## src/rtl/mem_port_arbiter.sv

```systemverilog
// mem_port_arbiter
//   Shares one single-ported unified instruction/data memory between the
//   fetch stage and the memory-stage load/store unit. Data requests always
//   win over fetch. Each access is a registered request held until
//   mem_ready_i, or until MAX_WAIT cycles of mem_ready_i low have passed.
//   Loads are lane-selected and sign/zero-extended. Stores get byte enables
//   and lane-replicated data. Misaligned or illegal data accesses complete
//   through the ERR state without touching memory.
//
// Ports
//   clk, rst_n                      clock, async active-low reset
//   if_req_i, if_addr_i             fetch request / byte address
//   if_rdata_o, if_valid_o, if_err_o   fetch completion (one-cycle pulse)
//   dm_rd_i, dm_wr_i, dm_funct3_i   load / store request, size + sign
//   dm_addr_i, dm_wdata_i           data byte address, low-aligned store data
//   dm_rdata_o, dm_valid_o, dm_err_o   data completion (one-cycle pulse)
//   stall_o                         combinational pipeline freeze
//   mem_req_o, mem_we_o, mem_addr_o, mem_be_o, mem_wdata_o   memory request
//   mem_ready_i, mem_rdata_i        memory completion / read word
module mem_port_arbiter #(
  parameter int unsigned MAX_WAIT = 15
) (
  input  logic        clk,
  input  logic        rst_n,
  input  logic        if_req_i,
  input  logic [31:0] if_addr_i,
  output logic [31:0] if_rdata_o,
  output logic        if_valid_o,
  output logic        if_err_o,
  input  logic        dm_rd_i,
  input  logic        dm_wr_i,
  input  logic [2:0]  dm_funct3_i,
  input  logic [31:0] dm_addr_i,
  input  logic [31:0] dm_wdata_i,
  output logic [31:0] dm_rdata_o,
  output logic        dm_valid_o,
  output logic        dm_err_o,
  output logic        stall_o,
  output logic        mem_req_o,
  output logic        mem_we_o,
  output logic [31:0] mem_addr_o,
  output logic [3:0]  mem_be_o,
  output logic [31:0] mem_wdata_o,
  input  logic        mem_ready_i,
  input  logic [31:0] mem_rdata_i
);

  typedef enum logic [1:0] {
    IDLE  = 2'd0,
    DATA  = 2'd1,
    FETCH = 2'd2,
    ERR   = 2'd3
  } state_e;

  localparam logic [7:0] MaxWaitC = 8'(MAX_WAIT);

  // Select the addressed lane of a read word and extend it to 32 bits.
  function automatic logic [31:0] load_ext(input logic [31:0] word,
                                           input logic [1:0]  off,
                                           input logic [2:0]  f3);
    logic [31:0] sh;
    logic [31:0] res;
    sh = word >> {off, 3'b000};
    case (f3[1:0])
      2'b00:   res = {{24{sh[7] & ~f3[2]}}, sh[7:0]};
      2'b01:   res = {{16{sh[15] & ~f3[2]}}, sh[15:0]};
      default: res = sh;
    endcase
    return res;
  endfunction

  state_e      state_q, state_d;
  logic [7:0]  cnt_q, cnt_d;
  logic [7:0]  cnt_inc_s;
  logic [1:0]  off_q;
  logic [2:0]  f3_q;

  logic        if_valid_q, if_err_q;
  logic [31:0] if_rdata_q;
  logic        dm_valid_q, dm_err_q;
  logic [31:0] dm_rdata_q;
  logic        mem_req_q, mem_we_q;
  logic [31:0] mem_addr_q, mem_wdata_q;
  logic [3:0]  mem_be_q;

  logic        dm_req_s, if_elig_s;
  logic        dm_legal_s;
  logic [3:0]  dm_be_s;
  logic [31:0] dm_wdata_s;
  logic        done_s, tmo_s;

  // A requester is ignored while its own valid pulse is out: its stage
  // advances at that edge, so the request still showing is the old one.
  assign dm_req_s  = (dm_rd_i | dm_wr_i) & ~dm_valid_q;
  assign if_elig_s = if_req_i & ~if_valid_q;
  assign cnt_inc_s = cnt_q + 8'd1;

  assign stall_o = ((dm_rd_i | dm_wr_i) & ~dm_valid_q) | (if_req_i & ~if_valid_q);

  // Decode size/alignment of the data request into enables and store lanes.
  always_comb begin
    dm_legal_s = 1'b1;
    dm_be_s    = 4'b0000;
    dm_wdata_s = 32'h0000_0000;
    case (dm_funct3_i)
      3'b000, 3'b100: begin
        dm_be_s    = 4'b0001 << dm_addr_i[1:0];
        dm_wdata_s = {4{dm_wdata_i[7:0]}};
      end
      3'b001, 3'b101: begin
        dm_legal_s = ~dm_addr_i[0];
        dm_be_s    = dm_addr_i[1] ? 4'b1100 : 4'b0011;
        dm_wdata_s = {2{dm_wdata_i[15:0]}};
      end
      3'b010: begin
        dm_legal_s = (dm_addr_i[1:0] == 2'b00);
        dm_be_s    = 4'b1111;
        dm_wdata_s = dm_wdata_i;
      end
      default: begin
        dm_legal_s = 1'b0;
      end
    endcase
  end

  // Next state, wait counter and completion/timeout decisions.
  always_comb begin
    state_d = state_q;
    cnt_d   = cnt_q;
    done_s  = 1'b0;
    tmo_s   = 1'b0;
    case (state_q)
      IDLE: begin
        cnt_d = 8'd0;
        if (dm_req_s) begin
          state_d = dm_legal_s ? DATA : ERR;
        end else if (if_elig_s) begin
          state_d = FETCH;
        end else begin
          state_d = IDLE;
        end
      end
      DATA, FETCH: begin
        // A ready in the last allowed cycle completes normally.
        if (mem_ready_i) begin
          done_s  = 1'b1;
          state_d = IDLE;
        end else if (cnt_inc_s == MaxWaitC) begin
          tmo_s   = 1'b1;
          cnt_d   = cnt_inc_s;
          state_d = IDLE;
        end else begin
          cnt_d   = cnt_inc_s;
        end
      end
      ERR: begin
        state_d = IDLE;
      end
      default: begin
        state_d = IDLE;
      end
    endcase
  end

  // State, latched request and registered outputs.
  always_ff @(posedge clk or negedge rst_n) begin
    if (!rst_n) begin
      state_q     <= IDLE;
      cnt_q       <= 8'd0;
      off_q       <= 2'b00;
      f3_q        <= 3'b000;
      if_valid_q  <= 1'b0;
      if_err_q    <= 1'b0;
      if_rdata_q  <= 32'h0000_0000;
      dm_valid_q  <= 1'b0;
      dm_err_q    <= 1'b0;
      dm_rdata_q  <= 32'h0000_0000;
      mem_req_q   <= 1'b0;
      mem_we_q    <= 1'b0;
      mem_addr_q  <= 32'h0000_0000;
      mem_be_q    <= 4'b0000;
      mem_wdata_q <= 32'h0000_0000;
    end else begin
      state_q    <= state_d;
      cnt_q      <= cnt_d;
      // Completion pulses and their payload last a single cycle.
      if_valid_q <= 1'b0;
      if_err_q   <= 1'b0;
      if_rdata_q <= 32'h0000_0000;
      dm_valid_q <= 1'b0;
      dm_err_q   <= 1'b0;
      dm_rdata_q <= 32'h0000_0000;
      case (state_q)
        IDLE: begin
          if (dm_req_s) begin
            if (dm_legal_s) begin
              mem_req_q   <= 1'b1;
              mem_we_q    <= dm_wr_i;
              mem_addr_q  <= dm_addr_i & 32'hFFFF_FFFC;
              mem_be_q    <= dm_be_s;
              mem_wdata_q <= dm_wdata_s;
              off_q       <= dm_addr_i[1:0];
              f3_q        <= dm_funct3_i;
            end else begin
              dm_valid_q  <= 1'b1;
              dm_err_q    <= 1'b1;
            end
          end else if (if_elig_s) begin
            mem_req_q   <= 1'b1;
            mem_we_q    <= 1'b0;
            mem_addr_q  <= if_addr_i & 32'hFFFF_FFFC;
            mem_be_q    <= 4'b1111;
            mem_wdata_q <= 32'h0000_0000;
          end else begin
            mem_req_q   <= 1'b0;
          end
        end
        DATA, FETCH: begin
          if (done_s || tmo_s) begin
            mem_req_q   <= 1'b0;
            mem_we_q    <= 1'b0;
            mem_addr_q  <= 32'h0000_0000;
            mem_be_q    <= 4'b0000;
            mem_wdata_q <= 32'h0000_0000;
            if (state_q == DATA) begin
              dm_valid_q <= 1'b1;
              dm_err_q   <= tmo_s;
              dm_rdata_q <= (done_s && !mem_we_q) ?
                            load_ext(mem_rdata_i, off_q, f3_q) : 32'h0000_0000;
            end else begin
              if_valid_q <= 1'b1;
              if_err_q   <= tmo_s;
              if_rdata_q <= done_s ? mem_rdata_i : 32'h0000_0000;
            end
          end else begin
            mem_req_q <= 1'b1;
          end
        end
        ERR: begin
          mem_req_q <= 1'b0;
        end
        default: begin
          mem_req_q <= 1'b0;
        end
      endcase
    end
  end

  assign if_rdata_o  = if_rdata_q;
  assign if_valid_o  = if_valid_q;
  assign if_err_o    = if_err_q;
  assign dm_rdata_o  = dm_rdata_q;
  assign dm_valid_o  = dm_valid_q;
  assign dm_err_o    = dm_err_q;
  assign mem_req_o   = mem_req_q;
  assign mem_we_o    = mem_we_q;
  assign mem_addr_o  = mem_addr_q;
  assign mem_be_o    = mem_be_q;
  assign mem_wdata_o = mem_wdata_q;

endmodule

```

## config.mk

```make
export PLATFORM = ihp-sg13g2
export DESIGN_NAME = mem_port_arbiter
export DESIGN_NICKNAME = d
export VERILOG_FILES = /design/src/rtl/mem_port_arbiter.sv
export SDC_FILE = /design/constraint.sdc
export NUM_CORES = 1
export LEC_CHECK = 0
export BUFFER_PORTS_ARGS = -buffer_cell sg13g2_buf_2
export CORE_MARGIN = 22
export CORE_UTILIZATION = 52
export DETAILED_ROUTE_END_ITERATION = 12
export PLACE_DENSITY = 0.83
export SETUP_SLACK_MARGIN = 0.2
export SLEW_MARGIN = 20
export SYNTH_ARGS = -nofsm -noshare
export SYNTH_HDL_FRONTEND = slang
export SYNTH_SLANG_ARGS = --single-unit
```

## constraint.sdc

```tcl
create_clock -name clk -period 1.5 [get_ports clk]
set_clock_uncertainty 0.05 [all_clocks]
set_input_delay 0.075 -clock clk [delete_from_list [all_inputs] [get_ports clk]]
set_output_delay 0.075 -clock clk [all_outputs]
set_load 0.05 [all_outputs]
```

==> results of run 1 <==
==> registers in the layout (all words and copies together), names as in the netlist, 2 cells and up <==
signal,flops
if_rdata_o,32
mem_wdata_o,32
state_q,2
cnt_q,8
mem_addr_o,30
f3_q,3
mem_be_o,4
dm_rdata_o,32
off_q,2
==> path summary, 6_finish.rpt <==
kind | to | slack, ns | cells after the start
setup reg to reg | mem_addr_o[4]$_DFFE_PN0P_ | 0.12 | 6
hold reg to reg | state_q[0]$_DFFE_PN0P_ | 0.26 | 1
hold / removal | mem_wdata_o[25]$_DFFE_PN0P_ | 0.03 | 5
min in group asynchronous | dm_rdata_o[4]$_DFF_PN0_ | 0.33 | 2
setup / recovery | mem_addr_o[4]$_DFFE_PN0P_ | 0.12 | 6
max in group asynchronous | if_rdata_o[30]$_DFF_PN0_ | 0.52 | 4
==> area by class of cell <==
type | instances | area share (%)
Sequential cell | 151 | 37.0
Clock buffer | 50 | 7.55
Inverter | 8 | 0.227
Multi-Input combinational cell | 503 | 26.9
Tie cell | 2 | 0.0726
Timing Repair Buffer | 509 | 28.0
Clock inverter | 9 | 0.245
==> power breakdown <==
| group | internal [mW] | total [mW] | switching (mW) |
|---|---|---|---|
| sequential | 7.10 | 7.61 | 0.502 |
| clock | 3.19 | 4.67 | 1.48 |
| combinational | 3.37 | 7.90 | 4.53 |
| total | 13.7 | 20.2 | 6.51 |
==> metal layers <==
metal	vias to the layer above	part of all wire [%]	global-route usage [%]
Metal5	-	0.27	0
Metal4	17	9.6	2.32
Metal3	564	41	20.2
Metal2	3736	49	34.7
Metal1	3587	-	-
==> layout by cell type, fill, tap and decap left out, types with 16 or more instances in the layout <==
cell type        n
nor2_1          40
dfrbpq_1       146
buf_2          284
mux2_1          95
buf_8           48
o21ai_1         26
a21oi_1         93
inv_1           16
nand2_1         97
nor3_1          17
dlygate4sd3_1  116
nor2b_1         37
buf_1           86
buf_16          17
and2_1          40
==> stage by stage <==
step,instance area [um^2],setup slack [ns],cells
floorplan,13500,0.244,726
global placement,16100,0.0681,1038
detailed placement,16100,0.0328,1039
CTS,19700,0.200,1220
global route,20000,0.0431,1232
finish,20000,0.115,1232
==> worst min-delay path, stage by stage <==
cell and delay (ns):
buf_2 0.06, nand2_1 0.05, o21ai_1 0.05, nor2b_1 0.07
mux2_1 0.10
==> logic make-up (layout without fill, tap and decap cells) <==
family / Yosys count / in the layout / synth area share (%)
and+or+nand+nor: 266 / 266 / 16.6
DFF: 151 / 151 / 54.7
AOI/OAI and AO/OA: 138 / 138 / 9.65
muxes: 96 / 96 / 12.9
buffers and inverters: 70 / 576 / 5.82
xor gates and xnor gates: 3 / 3 / 0.322
other: 1 / 2 / 0.0536
==> repair_timing <==
action	CTS	global route
hold endpoints to repair	117	0
setup buffers	6	12
resized for setup	23	26
cloned	0	0
endpoints found under the setup margin	85	79
hold buffers	116	0
pin swaps	4	5
==> results.py, run 1 <==
metrics = {
    "sta": {
        "worstMarginPinSlew_ns": 0.330,
        "finalMaxSlewViolations": 0,
        "drv_fanout": 1,
        "slew_headroom_pct": 86.8,
        "worst_hold_slack_ns": 0.0268,
        "max_freq_mhz": 722,
        "tns_ns": 0,
        "fin_crit_ns": 1.38,
        "fin_crit_sh_pct": 92.3,
        "rsz0062_at_grt": "yes",
        "setup_viol": 0,
        "hold_violations": 0,
    },
    "logic_synthesis": {
        "syn_area_mm2": 0.0135,
        "synth_area_leader_cell": "dfrbpq_1",
        "ys_ff_latch": 151,
        "ys_types": 35,
        "synth_common_cells": "151 x dfrbpq_1, 97 x nand2_1, 96 x mux2_1",
        "synth_top_area_share_pct": 54.7,
        "netlist_instances": 725,
        "synth_area_leaders": "dfrbpq_1 55%, mux2_1 13%, a21oi_1 6.4%, nand2_1 5.2%, and2_1 2.7%",
        "yosysWarnings": 1,
        "yosysMostFrequentCell": "dfrbpq_1",
        "synthFlopType": "dfrbpq_1",
        "syn_avg_cell_area_um2": 18.7,
        "ys_seq_area_share_pct": 54.7,
    },
    "power_and_ir_drop": {
        "p_leak_nw": 567,
        "power_mw": 20.2,
        "peakVddDrop_mv": 15.9,
        "power_density_mw_per_mm2": 1010,
    },
    "floorplanning": {
        "dieArea_mm2": 0.0422,
        "die_h_um": 205,
        "start_util_pct": 53.0,
        "coreArea_mm2": 0.0255,
        "io_pins": 276,
        "rows": 42,
        "n_tap_cell": 0,
        "chipWidth_um": 205,
    },
    "critical_path": {
        "cp-startpoint": "state_q[0]$_DFFE_PN0P_",
        "critPathCaptureType": "flop",
        "cp_max_fo": 8,
        "cp_top_family": "buffers and inverters",
        "worstReg2RegStart": "state_q[0]$_DFFE_PN0P_",
        "worst_path_max_delay_cell": "dfrbpq_2",
        "path_common_cell": "buf_1",
        "path_cells": "xor2_1, buf_2, buf_1, buf_1, a21oi_1, mux2_1",
        "start_kind": "flop",
        "cp_data_arrival_time_ns": 1.57,
        "crit_buf_inv": 3,
        "cp.required_ns": 1.69,
        "worstSetupPathType": "flop to flop",
        "worst_path_largest_cell_delay_ns": 0.23,
    },
    "clocking": {
        "clk-insertion-delay-late_ns": 0.36,
        "clockBufferDepth": 3,
        "cts_root_buffer": "buf_8",
        "clk_pin_slew_ns": 0.03,
        "cts_buffers": 49,
        "cts.sinks": 151,
        "tritoncts": "built",
        "h-tree-depth": 5,
    },
    "layout": {
        "fillers": 874,
        "drive_gt1_share_pct": 30.5,
        "seq_area_mm2": 0.00741,
        "final_core_util_pct": 78.4,
        "diodes": 0,
        "final_nets": 1361,
        "multi_input_area_mm2": 0.00538,
        "area_delta_synth_final_pct": 47.8,
    },
    "route": {
        "drc": 0,
        "wire_per_inst_um": 37.1,
        "wirelength_mm": 45.7,
        "drtAntennaViolNets": 0,
        "metal4_length_mm": 4.40,
        "via_per_inst": 6.42,
        "first_iter_violations": 611,
        "via_count": 7904,
        "wl_metal3_mm": 18.8,
        "wl_metal2_mm": 22.4,
        "drt_pass1_iterations": 5,
    },
    "global_routing": {
        "grt_pass1_wl_mm": 63.9,
        "grt_antenna_before_repair": 0,
        "grt_max_degree": 17,
        "track_usage_pct": 13.8,
        "first_global_vias": 7752,
        "grt-ovfl-total": 0,
    },
    "hold_path": {
        "min_path_type": "input port to flop",
        "min_from": "dm_wdata_i[9]",
    },
    "placed_design": {
        "dp.final_hpwl_mm": 26.9,
        "place.port_buffers": 271,
        "gp_congestion": 0.626,
    },
    "flow_run": {
        "drv_cap": 0,
    },
    "status": {
        "status": "complete, but fails checks",
        "violations": "fanout limit",
    },
}
Power figures use the tool's default switching activity.
==> inputs of run 2 (changes only) <==
- GPL_TIMING_DRIVEN: not set -> 0
==> run 2 against run 1 <==
- the flow finishes with violations (fanout limit, setup timing)
- register-to-register slack lost 0.28 ns
- routed wire length grew 21%
- sequential power is essentially flat
- cell count grew 4.8%
- clock power grew 2%
- sequential cell count is the same
- via count grew 15%
- worst hold slack gained 0.0029 ns
- critical endpoint is now mem_wdata_o[9]$_DFFE_PN0P_
- setup slack lost 0.28 ns
- core utilization grew 6.0 points
- combinational power grew 33%
- largest power group unchanged
- count of clock-buffer cells in the layout is the same
==> results.py, run 2 (synthesis results as in run 1) <==
metrics = {
    "critical_path": {
        "cp-startpoint": "cnt_q[4]$_DFFE_PN0P_",
        "r2r_slack_ns": -0.17,
        "worstRegToRegCells": 10,
        "cp_max_fo": 6,
        "worst_path_largest_cell_delay_ns": 0.24,
        "cp.required_ns": 1.70,
        "critPathCapture": "mem_wdata_o[9]$_DFFE_PN0P_",
        "worstSetupPathType": "flop to flop",
        "path_common_cell": "buf_16",
        "path_cells": "nor4_2, nand4_1, a22oi_1, o21ai_1, buf_4, buf_16, buf_16, buf_1, buf_16, mux2_1",
        "cp_top_family": "buffers and inverters",
        "crit_cells": 10,
        "crit_buf_inv": 5,
        "r2r-end": "mem_wdata_o[9]$_DFFE_PN0P_",
        "start_kind": "flop",
        "cp_data_arrival_time_ns": 1.87,
        "worst_path_max_delay_cell": "nand4_1",
        "worstReg2RegStart": "cnt_q[4]$_DFFE_PN0P_",
        "critPathCaptureType": "flop",
    },
    "route": {
        "via_count": 9065,
        "drtAntennaViolNets": 0,
        "drc": 0,
        "wire_per_inst_um": 43.0,
        "via_per_inst": 7.02,
        "drt_pass1_iterations": 4,
        "wirelength_mm": 55.5,
        "first_iter_violations": 973,
    },
    "power_and_ir_drop": {
        "power_density_mw_per_mm2": 1060,
        "clkPwrFrac_pct": 20.8,
        "p_leak_nw": 520,
        "pwr-share-comb_pct": 46.0,
        "power.internal_mw": 15.3,
        "seqPwrFrac_pct": 33.2,
        "peakVddDrop_mv": 22.9,
        "p_sw_share_pct": 33.0,
        "p_switching_mw": 7.53,
    },
    "floorplanning": {
        "n_tap_cell": 0,
        "start_util_pct": 53.0,
        "chipWidth_um": 205,
        "dieArea_mm2": 0.0422,
        "die_h_um": 205,
        "coreArea_mm2": 0.0255,
        "io_pins": 276,
        "rows": 42,
    },
    "flow_run": {
        "drv_cap": 0,
    },
    "placed_design": {
        "place.port_buffers": 268,
        "dp.final_hpwl_mm": 29.2,
        "place_ws_ns": -0.618,
        "gp_congestion": 0.628,
    },
    "clocking": {
        "clk-insertion-delay-late_ns": 0.38,
        "tritoncts": "built",
        "clockBufferDepth": 3,
        "cts_root_buffer": "buf_8",
        "cts.sinks": 151,
        "clk_pin_slew_ns": 0.03,
        "cts_buffers": 49,
        "h-tree-depth": 5,
    },
    "sta": {
        "fin_crit_ns": 1.67,
        "drv_fanout": 1,
        "rsz0062_at_grt": "yes",
        "hold_violations": 0,
        "setup_ws_ns": -0.166,
        "finalMaxSlewViolations": 0,
        "fin_crit_sh_pct": 111,
        "slew_headroom_pct": 86.7,
        "max_freq_mhz": 600,
        "worstMarginPinSlew_ns": 0.332,
        "setup_viol": 67,
        "tns_ns": -7.16,
        "worst_hold_slack_ns": 0.0297,
    },
    "global_routing": {
        "first_global_vias": 8465,
        "grt_antenna_before_repair": 0,
        "track_usage_pct": 16.3,
        "grt_max_degree": 17,
        "grt-ovfl-total": 0,
        "grt_pass1_wl_mm": 73.7,
    },
    "layout": {
        "area_delta_synth_final_pct": 59.1,
        "final_cell_mix": "294 x buf_2, 143 x dfrbpq_1, 121 x dlygate4sd3_1",
        "final_common_cell": "buf_2",
        "final_nets": 1420,
        "drive_gt1_share_pct": 34.0,
        "diodes": 0,
    },
    "status": {
        "violations": "fanout limit, setup timing",
        "status": "complete, but fails checks",
    },
    "hold_path": {
        "min_path_type": "input port to flop",
    },
}
## run 2: per-layer routing
layer,vias to the layer above,GRT usage (%),wire (um)
Metal2,4416,40.3,25400
Metal5,-,0.00827,222
Metal3,906,22.7,21500
Metal1,3707,-,-
Metal4,36,4.76,8350
## run 2: stage by stage
| stage | cells | util [%] | instance area, um^2 | total power, mW |
|---|---|---|---|---|
| after CTS | 1280 | 82.4 | 21000 | 21.2 |
| after floorplan | 726 | - | 13500 | 12.7 |
| after global routing | 1291 | 84.4 | 21500 | 23.4 |
| final | 1291 | 84.4 | 21500 | 22.8 |
| after global placement | 994 | 62.6 | 16000 | 14.5 |
| after detailed placement | 1063 | 64.5 | 16500 | 14.9 |
## run 2: area by class of cell
class                           count  area [um^2]
Multi-Input combinational cell    503         5460
Buffer                             62          976
Timing Repair Buffer              506         6050
Sequential cell                   151         7410
Clock buffer                       50         1510
Tie cell                            2         14.5
Clock inverter                      9         49.0
Fill cell                         719         3990
Inverter                            8         58.1
## run 2: what timing repair did
item / CTS / global route
hold endpoints to repair: 124 / 2
setup buffers: 37 / 10
hold buffers: 121 / 1
endpoints found under the setup margin: 130 / 137
pin swaps: 10 / 10
gates resized for setup: 104 / 58
gates cloned: 0 / 0
## run 2: how the worst min path moves through the flow
| stage | slack (ns) | startpoint | to | cells past startpoint |
|---|---|---|---|---|
| after floorplan | 0.11 | mem_rdata_i[0] | if_rdata_o[0]$_DFF_PN0_ | 1 |
| after global placement | 0.18 | mem_rdata_i[15] | if_rdata_o[15]$_DFF_PN0_ | 2 |
| after detailed placement | 0.18 | mem_rdata_i[15] | if_rdata_o[15]$_DFF_PN0_ | 2 |
| after CTS | 0.002 | dm_wdata_i[11] | mem_wdata_o[27]$_DFFE_PN0P_ | 5 |
| after global routing | 0.001 | dm_wdata_i[10] | mem_wdata_o[10]$_DFFE_PN0P_ | 5 |
| final | 0.03 | dm_wdata_i[10] | mem_wdata_o[10]$_DFFE_PN0P_ | 5 |
## run 2: power by group through the flow
stage          Clock (mW)  Sequential (mW)  Combinational [mW]
4_1_cts              4.61             7.45                9.16
3_3_place_gp            0             7.46                7.04
3_5_place_dp            0             7.46                7.48
2_1_floorplan           0             9.04                3.70
5_1_grt              4.94             7.63                10.8
6_report             4.76             7.58                10.5
## run 2: worst register-to-register path: stages (launching register included)
cell and delay [ns]:
dfrbpq_2 0.21, nor4_2 0.17, nand4_1 0.24, a22oi_1 0.15, o21ai_1 0.10, buf_4 0.11, buf_16 0.08, buf_16 0.08
buf_1 0.11, buf_16 0.10, mux2_1 0.15
==> inputs of run 3 (changes only) <==
- ABC_AREA: not set -> 1
==> run 3 against run 2 <==
- the run still ends with fanout limit, setup timing unresolved
- critical path depth up 8
- combinational power rose by 15%
- worst hold slack better by 0.11 ns
- non-clock buffer count rose by 81
- cell count increased by 22%
- synthesized area rose by 0.75%
- sequential cell count unchanged
- critical endpoint is now dm_valid_o$_DFF_PN0_
==> results.py, run 3 <==
metrics = {
    "critical_path": {
        "worst_path_largest_cell_delay_ns": 0.20,
        "path_cells": "nand2_2, nor2_2, buf_2, nand3_1, nor2_2, nand2_2, nand3_1, buf_1, buf_1, buf_1, buf_1, buf_1, buf_1, buf_1, buf_2, nor2_2, nand2_2, nand3_1",
        "cp_data_arrival_time_ns": 2.14,
        "start_kind": "flop",
        "worstReg2RegStart": "cnt_q[2]$_DFFE_PN0P_",
        "cp.required_ns": 1.69,
        "worstSetupPathType": "flop to flop",
        "critPathCaptureType": "flop",
        "cp_max_fo": 3,
        "worstRegToRegCells": 18,
        "worst_path_max_delay_cell": "dfrbpq_2",
        "cp-startpoint": "cnt_q[2]$_DFFE_PN0P_",
        "path_common_cell": "buf_1",
    },
    "clocking": {
        "clockBufferDepth": 3,
        "tritoncts": "built",
        "clk-insertion-delay-late_ns": 0.38,
        "clk_pin_slew_ns": 0.03,
        "cts.sinks": 151,
        "cts_root_buffer": "buf_8",
        "cts_buffers": 49,
        "h-tree-depth": 5,
    },
    "layout": {
        "area_delta_synth_final_pct": 73.7,
        "final_core_util_pct": 92.2,
        "final_cell_mix": "301 x buf_2, 156 x nand2_1, 144 x dfrbpq_1",
        "diodes": 0,
        "final_nets": 1701,
        "final_common_cell": "buf_2",
        "fillers": 445,
        "fin_area_mm2": 0.0237,
        "drive_gt1_share_pct": 39.4,
    },
    "placed_design": {
        "dp.final_hpwl_mm": 31.0,
        "gp_congestion": 0.620,
        "place.port_buffers": 270,
        "placed_cell_area_mm2": 0.0167,
    },
    "floorplanning": {
        "chipWidth_um": 206,
        "dieArea_mm2": 0.0424,
        "io_pins": 276,
        "rows": 42,
        "coreArea_mm2": 0.0257,
        "start_util_pct": 53.1,
        "n_tap_cell": 0,
        "die_h_um": 206,
    },
    "power_and_ir_drop": {
        "peakVddDrop_mv": 19.0,
        "power_density_mw_per_mm2": 1050,
        "p_leak_nw": 470,
    },
    "sta": {
        "worstMarginPinSlew_ns": 0.474,
        "slew_headroom_pct": 81.1,
        "finalMaxSlewViolations": 0,
        "fin_crit_ns": 1.95,
        "setup_ws_ns": -0.454,
        "drv_fanout": 1,
        "fin_crit_sh_pct": 130,
        "rsz0062_at_grt": "yes",
        "max_freq_mhz": 512,
        "hold_violations": 0,
        "setup_viol": 92,
        "worst_hold_slack_ns": 0.143,
    },
    "route": {
        "drt_pass1_iterations": 5,
        "wire_per_inst_um": 44.4,
        "via_per_inst": 7.42,
        "via_count": 11700,
        "first_iter_violations": 1648,
        "drtAntennaViolNets": 0,
        "wirelength_mm": 69.9,
        "drc": 0,
    },
    "logic_synthesis": {
        "synth_area_leaders": "dfrbpq_1 54%, nand2_1 15%, nand3_1 5.7%, a21oi_1 5.6%, o21ai_1 3.4%",
        "syn_area_mm2": 0.0136,
        "ys_ff_latch": 151,
        "syn_avg_cell_area_um2": 14.8,
        "synth_common_cells": "280 x nand2_1, 151 x dfrbpq_1, 85 x nand3_1",
        "yosysMostFrequentCell": "nand2_1",
        "synth_top_area_share_pct": 54.2,
        "yosysWarnings": 1,
        "synthFlopType": "dfrbpq_1",
        "ys_types": 27,
        "netlist_instances": 923,
        "ys_seq_area_share_pct": 54.2,
        "synth_area_leader_cell": "dfrbpq_1",
    },
    "status": {
        "violations": "fanout limit, setup timing",
        "status": "complete, but fails checks",
    },
    "hold_path": {
        "hold-path-cell-count": 8,
        "min_from": "dm_wr_i",
        "min_path_type": "input port to flop",
    },
    "global_routing": {
        "grt_antenna_before_repair": 0,
        "grt_pass1_wl_mm": 82.5,
        "grt-ovfl-total": 0,
        "track_usage_pct": 17.8,
        "grt_max_degree": 17,
        "first_global_vias": 9954,
    },
    "flow_run": {
        "drv_cap": 0,
    },
}
[run 3: cell count changes after synthesis, moves of 11 or more]
cell     before  now
a21oi_1      95   84
and2_1       40    1
inv_1         8   78
mux2_1       96    0
nand2_1      97  280
nand2_2       0   12
nand3_1       5   85
nor2_1       42   57
nor2b_1      37   11
o21ai_1      26   51
[run 3: critical path, delay by kind of cell, from the launching register on]
| family | cells | cell delay [ns] |
|---|---|---|
| and+or+nand+nor | 9 | 0.81 |
| buffers and inverters | 9 | 0.77 |
| DFF | 1 | 0.20 |
[run 3: cells by family (layout without fill, tap and decap cells)]
group / Yosys count / after routing / share of synthesized area [%]
AOI/OAI and AO/OA: 150 / 150 / 10.4
buffers and inverters: 141 / 789 / 7.60
DFF: 151 / 151 / 54.2
other: 1 / 2 / 0.0532
and+or+nand+nor: 480 / 480 / 27.7
[run 3: layout make-up]
type / instances / area (um^2) / area share [%]
plain buffers: 60 / 1080 / 4.57
clock inverters: 9 / 49.0 / 0.207
clock buffers: 50 / 1510 / 6.38
inverters: 81 / 490 / 2.07
flip-flops and latches: 151 / 7410 / 31.3
repair buffers: 589 / 7300 / 30.8
tie cells: 2 / 14.5 / 0.0613
multi-input cells: 630 / 5820 / 24.6
[run 3: path summary, 6_finish.rpt]
path | end | slack (ns)
worst max-delay path | dm_valid_o$_DFF_PN0_ | -0.45
worst min-delay path | state_q[0]$_DFFE_PN0P_ | 0.14
worst max register to register | dm_valid_o$_DFF_PN0_ | -0.45
worst min register to register | mem_wdata_o[23]$_DFFE_PN0P_ | 0.25
max in group asynchronous | dm_rdata_o[17]$_DFF_PN0_ | 0.17
min in group asynchronous | if_rdata_o[2]$_DFF_PN0_ | 0.28
[run 3: timing repair]
action	in CTS	in global routing
setup buffers	90	18
hold endpoints to repair	137	0
hold buffers	132	0
endpoints found under the setup margin	101	114
pin swaps	41	38
resized for setup	232	158
cloned	0	0
[run 3: metal layers]
layer / GRT usage (%) / wire (um) / up-vias
Metal1: - / - / 4380
Metal3: 24.2 / 25800 / 1644
Metal5: 0 / 557 / -
Metal2: 45.2 / 28500 / 5543
Metal4: 4.84 / 14900 / 97
[run 3: report_power, final]
group	internal (mW)	switching, mW
sequential	7.14	0.622
clock	3.19	1.73
combinational	5.10	6.99
[run 3: stage by stage]
stage / power, mW / setup WS, ns / cells / TNS, ns
6_report: 24.8 / -0.454 / 1572 / -18.81
5_1_grt: 25.2 / -0.527 / 1572 / -26.43
4_1_cts: 21.8 / -0.0695 / 1554 / -0.117
3_3_place_gp: 13.9 / -0.691 / 1194 / -97.04
2_1_floorplan: 12.0 / -0.0412 / 924 / -1.16
3_5_place_dp: 14.4 / -0.592 / 1273 / -23.75
